### config.mk
export PLATFORM = ihp-sg13g2
export DESIGN_NAME = pc_pipeline_param
export DESIGN_NICKNAME = d
export VERILOG_FILES = /design/src/rtl/pc_pipeline_pkg.sv /design/src/rtl/pc_pipe_stage.sv /design/src/rtl/pc_pipeline_param.sv
export SDC_FILE = /design/constraint.sdc
export NUM_CORES = 1
export LEC_CHECK = 0
export BUFFER_PORTS_ARGS = -buffer_cell sg13g2_buf_2
export CORE_UTILIZATION = 29
export CTS_CLUSTER_DIAMETER = 50
export DETAILED_ROUTE_END_ITERATION = 16
export PLACE_DENSITY = 0.5
export SLEW_MARGIN = 20
export SYNTH_ARGS = -nofsm -noshare
export SYNTH_HDL_FRONTEND = slang
export SYNTH_SLANG_ARGS = --single-unit
### constraint.sdc
create_clock -name clk -period 1.1 [get_ports clk]
set_input_delay 0.165 -clock clk [delete_from_list [all_inputs] [get_ports clk]]
set_output_delay 0.165 -clock clk [all_outputs]
set_load 0.01 [all_outputs]
### src/rtl/pc_pipeline_pkg.sv
// pc_pipeline_pkg: shared defaults, hold-counter width and per-stage action codes
package pc_pipeline_pkg;

    localparam int PC_WIDTH_DEF = 32;
    localparam int PC_DEPTH_DEF = 3;
    localparam int PC_INC_DEF   = 4;
    localparam int HOLD_CNT_W   = 4;

    localparam logic [1:0] ACT_LOAD  = 2'd0;
    localparam logic [1:0] ACT_CLEAR = 2'd1;
    localparam logic [1:0] ACT_HOLD  = 2'd2;

endpackage

### src/rtl/pc_pipe_stage.sv
// pc_pipe_stage: one PC + valid register driven by a per-cycle action code
module pc_pipe_stage
    import pc_pipeline_pkg::*;
#(
    parameter int WIDTH = PC_WIDTH_DEF
) (
    input  logic             clk,
    input  logic             rst_n,
    input  logic [1:0]       act,
    input  logic [WIDTH-1:0] pc_d,
    input  logic             valid_d,
    output logic [WIDTH-1:0] pc_q,
    output logic             valid_q
);

    // load, clear or keep the stage contents; HOLD falls through and keeps state
    always_ff @(posedge clk or negedge rst_n) begin
        if (!rst_n) begin
            pc_q    <= '0;
            valid_q <= 1'b0;
        end else if (act == ACT_LOAD) begin
            pc_q    <= pc_d;
            valid_q <= valid_d;
        end else if (act == ACT_CLEAR) begin
            pc_q    <= '0;
            valid_q <= 1'b0;
        end
    end

endmodule

### src/rtl/pc_pipeline_param.sv
// pc_pipeline_param: DEPTH-stage PC pipeline with stall, partial flush and post-flush hold
module pc_pipeline_param
    import pc_pipeline_pkg::*;
#(
    parameter int WIDTH        = PC_WIDTH_DEF,
    parameter int DEPTH        = PC_DEPTH_DEF,
    parameter int FLUSH_STAGES = 2,
    parameter int HOLD_CYCLES  = 1,
    parameter int TAIL_INC     = PC_INC_DEF
) (
    input  logic                   clk,
    input  logic                   rst_n,
    input  logic [WIDTH-1:0]       pc_i,
    input  logic                   pc_valid_i,
    input  logic                   stall_i,
    input  logic                   flush_i,
    output logic [DEPTH*WIDTH-1:0] stage_pc_o,
    output logic [DEPTH-1:0]       stage_valid_o,
    output logic [WIDTH-1:0]       tail_pc_o,
    output logic                   hold_o
);

    logic [HOLD_CNT_W-1:0] hold_cnt;
    logic                  hold_act;
    logic [1:0]            act     [DEPTH];
    logic [WIDTH-1:0]      pc_d    [DEPTH];
    logic                  valid_d [DEPTH];
    logic [WIDTH-1:0]      pc_q    [DEPTH];
    logic                  valid_q [DEPTH];

    assign hold_act = hold_cnt != '0;
    assign hold_o   = hold_act;

    // hold window counts down; a flush outside the window restarts it
    always_ff @(posedge clk or negedge rst_n) begin
        if (!rst_n)
            hold_cnt <= '0;
        else if (hold_act)
            hold_cnt <= hold_cnt - 1'b1;
        else if (flush_i)
            hold_cnt <= HOLD_CNT_W'(HOLD_CYCLES);
    end

    // priority decode per stage: hold, flush (young stages only), stall, advance
    always_comb begin
        for (int k = 0; k < DEPTH; k++)
            act[k] = hold_act ? ACT_HOLD :
                     flush_i  ? (k < FLUSH_STAGES ? ACT_CLEAR : ACT_LOAD) :
                     stall_i  ? ACT_HOLD : ACT_LOAD;
    end

    for (genvar i = 0; i < DEPTH; i++) begin : g_stage
        if (i == 0) begin : g_head
            assign pc_d[i]    = pc_i;
            assign valid_d[i] = pc_valid_i;
        end else if (i == DEPTH - 1) begin : g_tail
            assign pc_d[i]    = pc_q[i-1] + WIDTH'(TAIL_INC);
            assign valid_d[i] = valid_q[i-1];
        end else begin : g_mid
            assign pc_d[i]    = pc_q[i-1];
            assign valid_d[i] = valid_q[i-1];
        end

        pc_pipe_stage #(.WIDTH(WIDTH)) u_stage (
            .clk     (clk),
            .rst_n   (rst_n),
            .act     (act[i]),
            .pc_d    (pc_d[i]),
            .valid_d (valid_d[i]),
            .pc_q    (pc_q[i]),
            .valid_q (valid_q[i])
        );

        assign stage_pc_o[i*WIDTH +: WIDTH] = pc_q[i];
        assign stage_valid_o[i]             = valid_q[i];
    end

    assign tail_pc_o = pc_q[DEPTH-1];

endmodule

Word level (Yosys, flattened, before mapping)
Cells that the tools add are included.

word-level totals
  bits in read-only memories = 0
  logic and storage cells = 34
  latch bits = 0
  memories = 0
  output and inout port bits = 132
  memory bits (writable) = 0
  flip-flop bits (word level) = 103
  input bits = 37

cells by class
  shift-type cells = 0
  mux-type cells = 17
  eq/ne operators = 2
  magnitude comparators = 0
  bitwise logic cells = 0
  add/sub/neg operators = 2
  divide/modulo/power cells = 0
  reductions and logical operators = 6
  multiply operators = 0

operator list
  operator                                                                number
  32-bit two-way mux                                                      5
  32-bit by 3-bit adder with 32-bit output (second input constant)        1
  2-bit two-way mux                                                       5
  4-bit two-way mux                                                       2
  2-bit nonzero test                                                      3
  1-bit two-way mux                                                       5
  2-bit by 1-bit equality test with 1-bit output (second input constant)  2
  2-bit zero test                                                         2
  4-bit nonzero test                                                      1
  4-bit by 1-bit subtractor with 4-bit output (second input constant)     1

Longest topological paths before layout
Gate-level depths: netlist (run 1).

  depth after elaboration = 6
  depth in mapped cells = 8
  depth with buffers taken out = 5

Cells and area by module
Synthesis (run 1) repeated with hierarchy kept, for this count alone.

second synthesis, totals
  cell total of the unflattened synthesis = 560
  area total of the unflattened synthesis = 9434.9 µm²

by module, submodules not included
  module             cells each  instances  area each (µm²)
  pc_pipe_stage      143         3          2649.0
  pc_pipeline_param  131         1          1487.8

Worst setup path after synthesis (run 1)
Ideal clock, no wire load.

  path type = register -> register
  start = register g_stage[1].u_stage.pc_q[16]
  end = register g_stage[2].u_stage.pc_q[31]
  setup time = 0.120 ns
  cell stages (with the launch flop) = 7
  arrival = 1.056 ns
  path slack = -0.076 ns
  path buffers = 2
  clock period less this slack = 1.176 ns
  cell sequence = dfrbpq_1 and4_1 buf_8 nand4_1 buf_4 or4_1 nand3_1

between the ends
  longest elaborated chain between the ends = 2

RTL lines
  what                                      RTL line                 source
  from (decl)                               pc_pipe_stage.sv:12      output logic [WIDTH-1:0] pc_q,
  from (signal assigned)                    pc_pipe_stage.sv:22      pc_q <= pc_d;
  32-bit by 3-bit adder with 32-bit output  pc_pipeline_param.sv:57  assign pc_d[i] = pc_q[i-1] + WIDTH'(TAIL_INC);
  32-bit two-way mux                        pc_pipe_stage.sv:21      end else if (act == ACT_LOAD) begin
  to (signal assigned)                      pc_pipe_stage.sv:22
  to (decl)                                 pc_pipe_stage.sv:12

Every way passes these cells.
A chain may end at the register's enable or synchronous reset.

Final worst setup path (run 1)
  start = register hold_cnt[3]
  end = register g_stage[2].u_stage.pc_q[16]

between the ends
  longest elaborated chain between the ends = 4
  elaborated cells between the ends (all ways) = 6

RTL lines
  what                                                                               RTL line                                  source
  from (decl)                                                                        pc_pipeline_param.sv:23                   logic [HOLD_CNT_W-1:0] hold_cnt;
  from (signal assigned)                                                             pc_pipeline_param.sv:39                   hold_cnt <= hold_cnt - 1'b1;
  from (signal assigned)                                                             pc_pipeline_param.sv:41                   hold_cnt <= HOLD_CNT_W'(HOLD_CYCLES);
  4-bit nonzero test *                                                               pc_pipeline_param.sv:31                   assign hold_act = hold_cnt != '0;
  2-bit two-way mux *                                                                pc_pipeline_param.sv:47                   act[k] = hold_act ? ACT_HOLD :
  2-bit by 1-bit equality test with 1-bit output or 2-bit zero test (tied branches)  pc_pipe_stage.sv:24, pc_pipe_stage.sv:21
  2-bit nonzero test (no line) or 32-bit two-way mux (tied branches)                 --

Every way passes the cells marked *; elsewhere a longest branch is shown, timed or not.

==> run metrics, run 1 <==
Routed WL=22400 microns; final setup skew=0.00387 ns; FF-to-FF setup slack=-0.05 ns; unrepaired setup endpoints after global routing=yes; Worst-path clk slew=0.03 ns; Final Cell Area=12300 sq um; crit-path max FO=7; peak supply drop=30.9 mV; violated checks=max-fanout violations, negative setup slack; Via density=5.76; Util after Layout=40.4%; worst slack at placement=-0.0582 ns; clock sinks=103; Slew Limit Fails=0; DRT iter0 DRCs=249; area of the mapped netlist=8940 sq um; die area=44400 sq um; status=finished, violations left; share of layout cells above drive strength 1=34.7%; final worst-path cycle share=104%; post-layout min period=1.15 ns; reg2reg end=g_stage[2].u_stage.pc_q[16]; critical path data required time=1.29 ns; slew margin rel.=90.7%; Die Wd=211 microns; Post-Syn Instances=502; average cell area after synthesis=17.8 sq um; Clock Path Buffers=2; yosys warns=1; Num CTS Buffers=17; leakage power=1220 nW; ranking of synthesized cells by instance count=dfrbpq_1, inv_1, a22oi_1, buf_1, nand2_1; IO Port Bufs=168; Chip Height=211 microns; Skew-Pair Late Insertion Delay=0.30 ns; P&R area growth vs syn=37.6%; CTS Hold Bufs=0; Core Region=30500 sq um; Root Driver=buf_8; Critical Path AT=1.33 ns; Syn Nets=539; DRC=0; Yosys top cell by area=dfrbpq_1; Ant. Diodes=0; Worst Setup End Kind=flop; overall routing resource usage=6.69%; Final WS setup=-0.0486 ns; Power Total=16.5 mW; final setup vio count=56; count leader, synth=dfrbpq_1; initial antenna violation count=0; MaxCap Viol Count=0; final hold violations=0; antenna-violating nets left=0; min-delay worst type=in -> reg; vias in the first global route=4621; Area after DPL=10900 sq um; max frequency=871 MHz; Synth area leaders=dfrbpq_1, a22oi_1, inv_1; largest net degree at the start of global routing=17; # nets final=795; Rows=46; Tightest Pin Transition=0.233 ns; R2R depth=7; CTS H-tree depth=4; Vias=4434; DP Wirelength=18100 microns; pins over their fanout limit=1; Reg2Reg Launch Point=hold_cnt[3]; top_reg_cell synth=dfrbpq_1; Yosys reg bits=103; router iterations before antenna repair=4; P per Cell Area=1340 nW/um^2; grt total ovfl=0; CP endpoint=g_stage[2].u_stage.pc_q[16]; sequential share of the synthesized area=56.4%; Initial Util=29.4%; first-pass GRT wire length=33500 microns; Crit Path Category=reg -> reg; # IOs=169; # Taps=0; CP Launch Type=flop; Placer Congestion=0.527; distinct cell type count after synthesis=31; total negative slack=-0.772 ns; crit path from=hold_cnt[3]; CTS tree=built; Hold Crit Start=pc_i[26]; Routed WL per cell=29.0 microns; share of the synthesized area in the top cell type=56.4%
==> power breakdown <==
group | internal [mW] | switching (mW)
sequential | 7.13 | 0.703
clock | 2.25 | 1.15
combinational | 2.68 | 2.54
total | 12.1 | 4.40
==> layer usage <==
metal | track usage (%) | vias up | routed length [microns]
Metal5 | 0 | - | 0
Metal3 | 10.4 | 87 | 9740
Metal2 | 17.1 | 2020 | 12100
Metal4 | 0 | 0 | 463
Metal1 | - | 2327 | -
==> per-stage QoR <==
step	std cells	hold slack (ns)
after floorplan	502	0.262
after global placement	729	0.284
after detailed placement	729	0.289
after CTS	765	0.0144
after global routing	770	0.00915
final	770	0.0392
==> cell families after synthesis <==
| family | Yosys count | share of synthesized area, % |
|---|---|---|
| compound gates | 104 | 12.0 |
| xor+xnor | 11 | 1.79 |
| buf+inv | 143 | 13.0 |
| flops | 103 | 56.4 |
| mux | 4 | 0.812 |
| simple gates | 137 | 16.0 |
==> layout by cell type (no fill, tap or decap), types with 2 or more instances in the layout <==
cell / instances
dfrbpq_1: 90
and3_1: 18
or4_1: 16
buf_2: 189
xnor2_1: 6
nand2_1: 34
nor4_2: 2
a22oi_1: 67
buf_4: 8
dfrbpq_2: 13
and2_1: 4
nand4_1: 15
buf_16: 21
and4_1: 4
nor2_1: 2
nand3_1: 22
inv_1: 82
mux2_1: 4
buf_8: 28
nand3b_1: 3
o21ai_1: 32
buf_1: 82
xor2_1: 5
nor3_1: 6
a21oi_1: 3
nor4_1: 3
nor2b_1: 2
==> worst max-delay path, cell delays in order (launching register included) <==
cell and delay, ns:
dfrbpq_1 0.18, nor4_2 0.21, buf_2 0.14, nand2_2 0.06
buf_4 0.11, buf_8 0.08, or4_1 0.20, nand3_1 0.05
==> what timing repair did <==
action	4_1_cts	5_1_grt
endpoints found under the setup margin	77	96
gates cloned	0	0
resized for setup	39	28
setup buffers	5	6
pin swaps	4	32
==> state kept, by name, indices dropped and copies added (netlist names) <==
signal / cells
g_stage.u_stage.pc_q: 96
g_stage.u_stage.valid_q: 3
hold_cnt: 4
==> area by class of cell <==
class / count / area [sq um]
clock buffers: 22 / 786
clock inverters: 9 / 49.0
fillers: 1894 / 18200
inverters: 74 / 405
multi-input cells: 256 / 2750
flip-flops and latches: 103 / 5070
repair buffers: 306 / 3250
==> worst min path at each step <==
stage	end	slack [ns]	depth (start not counted)
3_3_place_gp	g_stage[2].u_stage.pc_q[9]	0.28	2
3_5_place_dp	g_stage[2].u_stage.pc_q[9]	0.29	2
6_report	g_stage[0].u_stage.pc_q[26]	0.04	3
4_1_cts	g_stage[0].u_stage.pc_q[11]	0.01	3
2_1_floorplan	g_stage[0].u_stage.pc_q[0]	0.26	0
5_1_grt	g_stage[0].u_stage.pc_q[10]	0.009	3
(Power assumes the default switching activity.)
==> run 2, diff against run 1 <==
- BUFFER_PORTS_ARGS: -buffer_cell sg13g2_buf_2 -> unset
- DONT_BUFFER_PORTS: unset -> 1
- PLACE_DENSITY: 0.5 -> 0.43
- RECOVER_POWER: unset -> 100
==> run 2 against run 1 <==
Compared with the run above: the flow finishes with violations (negative hold slack, max-fanout violations, negative setup slack); clock skew grew 0.00079 ns; global-route usage shrank 0.38 points; sequential power up 6.6%.
==> run metrics, run 2 (synthesis results as in run 1) <==
Root Driver=buf_8; Worst-path clk slew=0.03 ns (about the same); router iterations before antenna repair=4 (unchanged); clock sinks=103 (unchanged); placed cell count=538 (-26%); antenna-violating nets left=0 (unchanged); DRT iter0 DRCs=180 (-28%); R2R depth=6 (-1); Chip Height=211 microns (unchanged); pins over their fanout limit=1 (unchanged); Clock Path Buffers=2 (unchanged); worst slack at placement=-0.0892 ns (-0.0310 ns); Slew Limit Fails=0 (unchanged); min-delay worst type=in -> async; Min Hold Slack=-0.0239 ns (-0.0631 ns); Rows=46 (unchanged); Crit Path Category=reg -> reg; status=finished, violations left; critical path data required time=1.27 ns (-0.02 ns); Num CTS Buffers=17 (unchanged); Area after DPL=9240 sq um (-15%); Placer Congestion=0.527 (+0.13%); Worst Setup End Kind=flop; grt total ovfl=0 (unchanged); unrepaired setup endpoints after global routing=yes; max reg flops=96 (unchanged); Reg2Reg Launch Point=g_stage[1].u_stage.pc_q[5]; Most flops, register=g_stage.u_stage.pc_q; die area=44400 sq um (unchanged); Final WS setup=-0.0397 ns (+0.00891 ns); P&R area growth vs syn=24.8%; initial antenna violation count=0 (unchanged); routed wl Metal3=9950 microns (+2.2%); final hold violations=9 (+9); Top Registers=g_stage.u_stage.pc_q: 96 flops, hold_cnt: 4 flops, g_stage.u_stage.valid_q: 3 flops; reg2reg end=g_stage[2].u_stage.pc_q[13]; MaxCap Viol Count=0 (unchanged); Layout Cells excl Fill=615 (-20%); commonest cells after routing, fill and taps aside=dfrbpq_1, inv_1, a22oi_1; Routed WL=20900 microns (-6.7%); Final Cell Area=11200 sq um (-9.3%); Metal4 wire length=290 microns (-37%); slew margin rel.=86.7% (-4.0 points); Metal2 wire length=10600 microns (-13%); largest net degree at the start of global routing=103 (+86); Routed WL per cell=33.9 microns (+17%); FF-to-FF setup slack=-0.04 ns (about the same); # nets final=639 (-20%); Die Wd=211 microns (unchanged); CP Launch Type=flop; DRC=0 (unchanged); Skew-Pair Late Insertion Delay=0.30 ns (about the same); vias in the first global route=4076 (-12%); leakage power=1280 nW (+4.8%); first-pass GRT wire length=30800 microns (-7.9%); final worst-path cycle share=104% (-0.81 points); # IOs=169 (unchanged); peak supply drop=11.6 mV (-62%); fill count=1925 (+1.6%); final setup vio count=17 (-70%); Critical Path AT=1.31 ns (-0.02 ns); # Taps=0 (unchanged); most common cell after layout, fill and taps aside=dfrbpq_1; P per Cell Area=1350 nW/um^2 (+1.0%); Ant. Diodes=0 (unchanged); post-layout min period=1.14 ns (-0.00891 ns); final setup skew=0.00465 ns (+0.000786 ns); Tightest Pin Transition=0.333 ns (+0.100 ns); CTS H-tree depth=4 (unchanged); DP Wirelength=15800 microns (-13%); Initial Util=29.4% (unchanged); Via density=6.50 (+13%); crit-path max FO=4 (-3); IO Port Bufs=0 (-100%); overall routing resource usage=6.31% (-0.38 points); max frequency=877 MHz (+0.78%); violated checks=negative hold slack, max-fanout violations, negative setup slack; Util after Layout=36.6% (-3.8 points); total negative slack=-0.217 ns (+0.555 ns); Vias=3997 (-9.9%); CTS tree=built; Power Total=15.1 mW (-8.4%); share of layout cells above drive strength 1=16.1% (-19 points); Core Region=30500 sq um (unchanged)
[run 2: changes by cell type in the layout (fill, tap and decap cells not counted), sizes merged]
cell | previous run | this run
dlygate4sd3 | 0 | 35
buf | 328 | 138
[run 2: worst max-delay path by stage]
stage | cells after the start | from | end
2_1_floorplan | 6 | g_stage[1].u_stage.pc_q[15] | g_stage[2].u_stage.pc_q[29]
3_3_place_gp | 7 | hold_cnt[3] | g_stage[1].u_stage.pc_q[1]
3_5_place_dp | 7 | hold_cnt[3] | g_stage[1].u_stage.pc_q[1]
4_1_cts | 8 | hold_cnt[0] | g_stage[1].u_stage.pc_q[2]
5_1_grt | 6 | g_stage[1].u_stage.pc_q[9] | g_stage[2].u_stage.pc_q[18]
6_report | 6 | g_stage[1].u_stage.pc_q[5] | g_stage[2].u_stage.pc_q[13]
[run 2: layout make-up]
type / instances / area [sq um] / area share, %
repair buffers: 150 / 2070 / 18.6
inverters: 74 / 405 / 3.63
flip-flops and latches: 103 / 5070 / 45.4
clock buffers: 23 / 793 / 7.10
clock inverters: 9 / 49.0 / 0.439
multi-input cells: 256 / 2770 / 24.9
[run 2: report_power, final]
group	switching (mW)	internal [mW]
Combinational	1.67	1.65
Sequential	1.21	7.13
Clock	1.15	2.26
[run 2: timing repair]
| item | 4_1_cts | 5_1_grt |
|---|---|---|
| pin swaps | 6 | 13 |
| endpoints found under the setup margin | 73 | 95 |
| endpoints found under the hold margin | 36 | 0 |
| hold buffers | 35 | 0 |
| gates resized for setup | 26 | 37 |
| setup buffers | 7 | 4 |
[run 2: routing by layer]
metal | up-vias | GRT usage, % | share of wire, %
Metal3 | 59 | 10.6 | 48
Metal5 | - | 0 | 0
Metal2 | 1919 | 15.0 | 51
Metal1 | 2019 | - | -
Metal4 | 0 | 0.00998 | 1.4
[run 2: worst max-delay path, cell delays in order, from the launching register on]
cell,delay (ns)
dfrbpq_2,0.18
buf_1,0.18
nand4_1,0.19
buf_1,0.11
nor4_2,0.12
mux2_1,0.20
o21ai_1,0.04
==> run 3, diff against run 2 <==
--- a/config.mk
+++ b/config.mk
@@ -11,5 +11,5 @@
 export DONT_BUFFER_PORTS = 1
 export PLACE_DENSITY = 0.43
-export RECOVER_POWER = 100
+export RECOVER_POWER = 25
 export SLEW_MARGIN = 20
 export SYNTH_ARGS = -nofsm -noshare
==> constraint.sdc (replaced) <==
create_clock -name clk -period 1.1 [get_ports clk]
set_input_delay 0.165 -clock clk [delete_from_list [all_inputs] [get_ports clk]]
set_output_delay 0.165 -clock clk [all_outputs]
set_load 0.005 [all_outputs]
==> run 3 against run 2 <==
Compared with the run above: the run still ends with negative hold slack, max-fanout violations, negative setup slack unresolved; largest power group unchanged; first-iteration DRC count up 2.2%; critical path type unchanged; highest routed layer unchanged; fmax up 0.83%; global-route usage about the same; combinational power up 6.3%; flip-flop and latch count unchanged; power down 0.39%; die area unchanged; worst setup slack better by 0.0094 ns; clock power about the same.
==> run metrics, run 3 (synthesis results as in run 1) <==
status=finished, violations left; min-delay worst type=in -> async; largest net degree at the start of global routing=98 (-4.9%); clock sinks=103 (unchanged); Root Driver=buf_8; CP Launch Type=flop; worst path cell trace=nor4_2 > buf_2 > nand2_2 > buf_4 > buf_4 > or4_1 > nand3_1; # IOs=169 (unchanged); total negative slack=-0.273 ns (-0.0563 ns); IO Port Bufs=0 (unchanged); Worst Setup End Kind=flop; Layout Cells excl Fill=615 (unchanged); die area=44400 sq um (unchanged); Chip Height=211 microns (unchanged); post-layout min period=1.13 ns (-0.00939 ns); reg2reg end=g_stage[2].u_stage.pc_q[18]; critical path data required time=1.29 ns (+0.02 ns); Initial Util=29.4% (unchanged); Worst-path clk slew=0.03 ns (about the same); P&R area growth vs syn=26.7%; R2R depth=7 (+1); Most flops, register=g_stage.u_stage.pc_q; overall routing resource usage=6.35% (+0.041 points); Via density=6.48 (-0.25%); Min Hold Slack=-0.0132 ns (+0.0107 ns); leakage power=1290 nW (+0.20%); max reg flops=96 (unchanged); Skew-Pair Late Insertion Delay=0.31 ns (about the same); Reg2Reg Launch Point=hold_cnt[2]; DRT iter0 DRCs=184 (+2.2%); slew margin rel.=87.6% (+0.92 points); grt total ovfl=0 (unchanged); peak supply drop=18.2 mV (+56%); Area after DPL=9170 sq um (-0.69%); Rows=46 (unchanged); Num CTS Buffers=17 (unchanged); vias in the first global route=4115 (+0.96%); Final WS setup=-0.0303 ns (+0.00939 ns); router iterations before antenna repair=4 (unchanged); Crit Path Category=reg -> reg; Die Wd=211 microns (unchanged); final setup skew=0.0149 ns (+0.0102 ns); DP Wirelength=15400 microns (-2.1%); share of layout cells above drive strength 1=16.3% (+0.16 points); Clock Path Buffers=2 (unchanged); violated checks=negative hold slack, max-fanout violations, negative setup slack; # nets final=639 (unchanged); Vias=3987 (-0.25%); commonest cells after routing, fill and taps aside=dfrbpq_1, inv_1, a22oi_1; CTS H-tree depth=4 (unchanged); final hold violations=9 (unchanged); final worst-path cycle share=103% (-0.85 points); Routed WL per cell=33.7 microns (-0.69%); crit-path max FO=5 (+1); Final Cell Area=11300 sq um (+1.5%); Placer Congestion=0.525 (-0.38%); unrepaired setup endpoints after global routing=yes; antenna-violating nets left=0 (unchanged); Core Region=30500 sq um (unchanged); Ant. Diodes=0 (unchanged); MaxCap Viol Count=0 (unchanged); placed cell count=532 (-1.1%); first-pass GRT wire length=31300 microns (+1.5%); pins over their fanout limit=1 (unchanged); Slew Limit Fails=0 (unchanged); final setup vio count=23 (+6); FF-to-FF setup slack=-0.03 ns (about the same); Top Registers=g_stage.u_stage.pc_q: 96 flops, hold_cnt: 4 flops, g_stage.u_stage.valid_q: 3 flops; Crit path largest cell delay=0.21 ns (about the same); Power Total=15.0 mW (-0.39%); initial antenna violation count=0 (unchanged); P per Cell Area=1330 nW/um^2 (-1.9%); worst slack at placement=-0.107 ns (-0.0181 ns); Most Frequent Cell on Critical Path=buf_4; Util after Layout=37.2% (+0.56 points); Slowest-stage cell, CP=or4_1; Tightest Pin Transition=0.310 ns (-0.0231 ns); CTS tree=built; DRC=0 (unchanged); Critical Path AT=1.32 ns (about the same); most common cell after layout, fill and taps aside=dfrbpq_1; Routed WL=20700 microns (-0.69%); # Taps=0 (unchanged); max frequency=885 MHz (+0.83%)
[run 3: cell count changes in the layout (fill, tap and decap cells not counted), moves of 3 or more]
cell    before  now
buf_2       19   22
buf_8       27   19
buf_16      19   27
buf_1       60   56
[run 3: repair_timing]
item | 4_1_cts | 5_1_grt
resized for setup | 42 | 25
hold buffers | 36 | 0
gates cloned | 0 | 0
hold endpoints to repair | 37 | 0
pin swaps | 17 | 14
setup buffers | 4 | 11
endpoints found under the setup margin | 86 | 99
[run 3: layer usage]
metal | wire length, microns | global-route usage [%] | vias up
Metal4 | 360 | 0.00998 | 0
Metal3 | 9660 | 10.6 | 62
Metal2 | 10700 | 15.3 | 1901
Metal1 | - | - | 2024
Metal5 | 0 | 0 | -
[run 3: power breakdown]
part / internal [mW] / switching (mW)
clock network: 2.26 / 1.16
registers: 7.13 / 0.929
logic: 1.89 / 1.64
[run 3: how the worst max path moves through the flow]
| stage | from | endpoint | cells past startpoint |
|---|---|---|---|
| CTS | hold_cnt[3] | hold_o | 4 |
| detailed placement | hold_cnt[2] | g_stage[0].u_stage.pc_q[1] | 7 |
| floorplan | g_stage[1].u_stage.pc_q[17] | g_stage[2].u_stage.pc_q[25] | 6 |
| global placement | hold_cnt[3] | g_stage[0].u_stage.pc_q[4] | 7 |
| global route | hold_cnt[2] | g_stage[2].u_stage.pc_q[27] | 7 |
| finish | hold_cnt[2] | g_stage[2].u_stage.pc_q[18] | 7 |
[run 3: final cells by class]
cell class	count	area, sq um
fill	1875	19100
sequential	103	5070
multi-input combinational	256	2750
timing repair buffer	150	2260
clock buffer	23	793
inverter	74	405
clock inverter	9	49.0
[run 3: worst max-delay path: cells and delay by family (launching register included)]
kind | cells | cell delay [ns]
flip-flops | 1 | 0.19
buffers and inverters | 3 | 0.32
AND/OR/NAND/NOR | 4 | 0.51
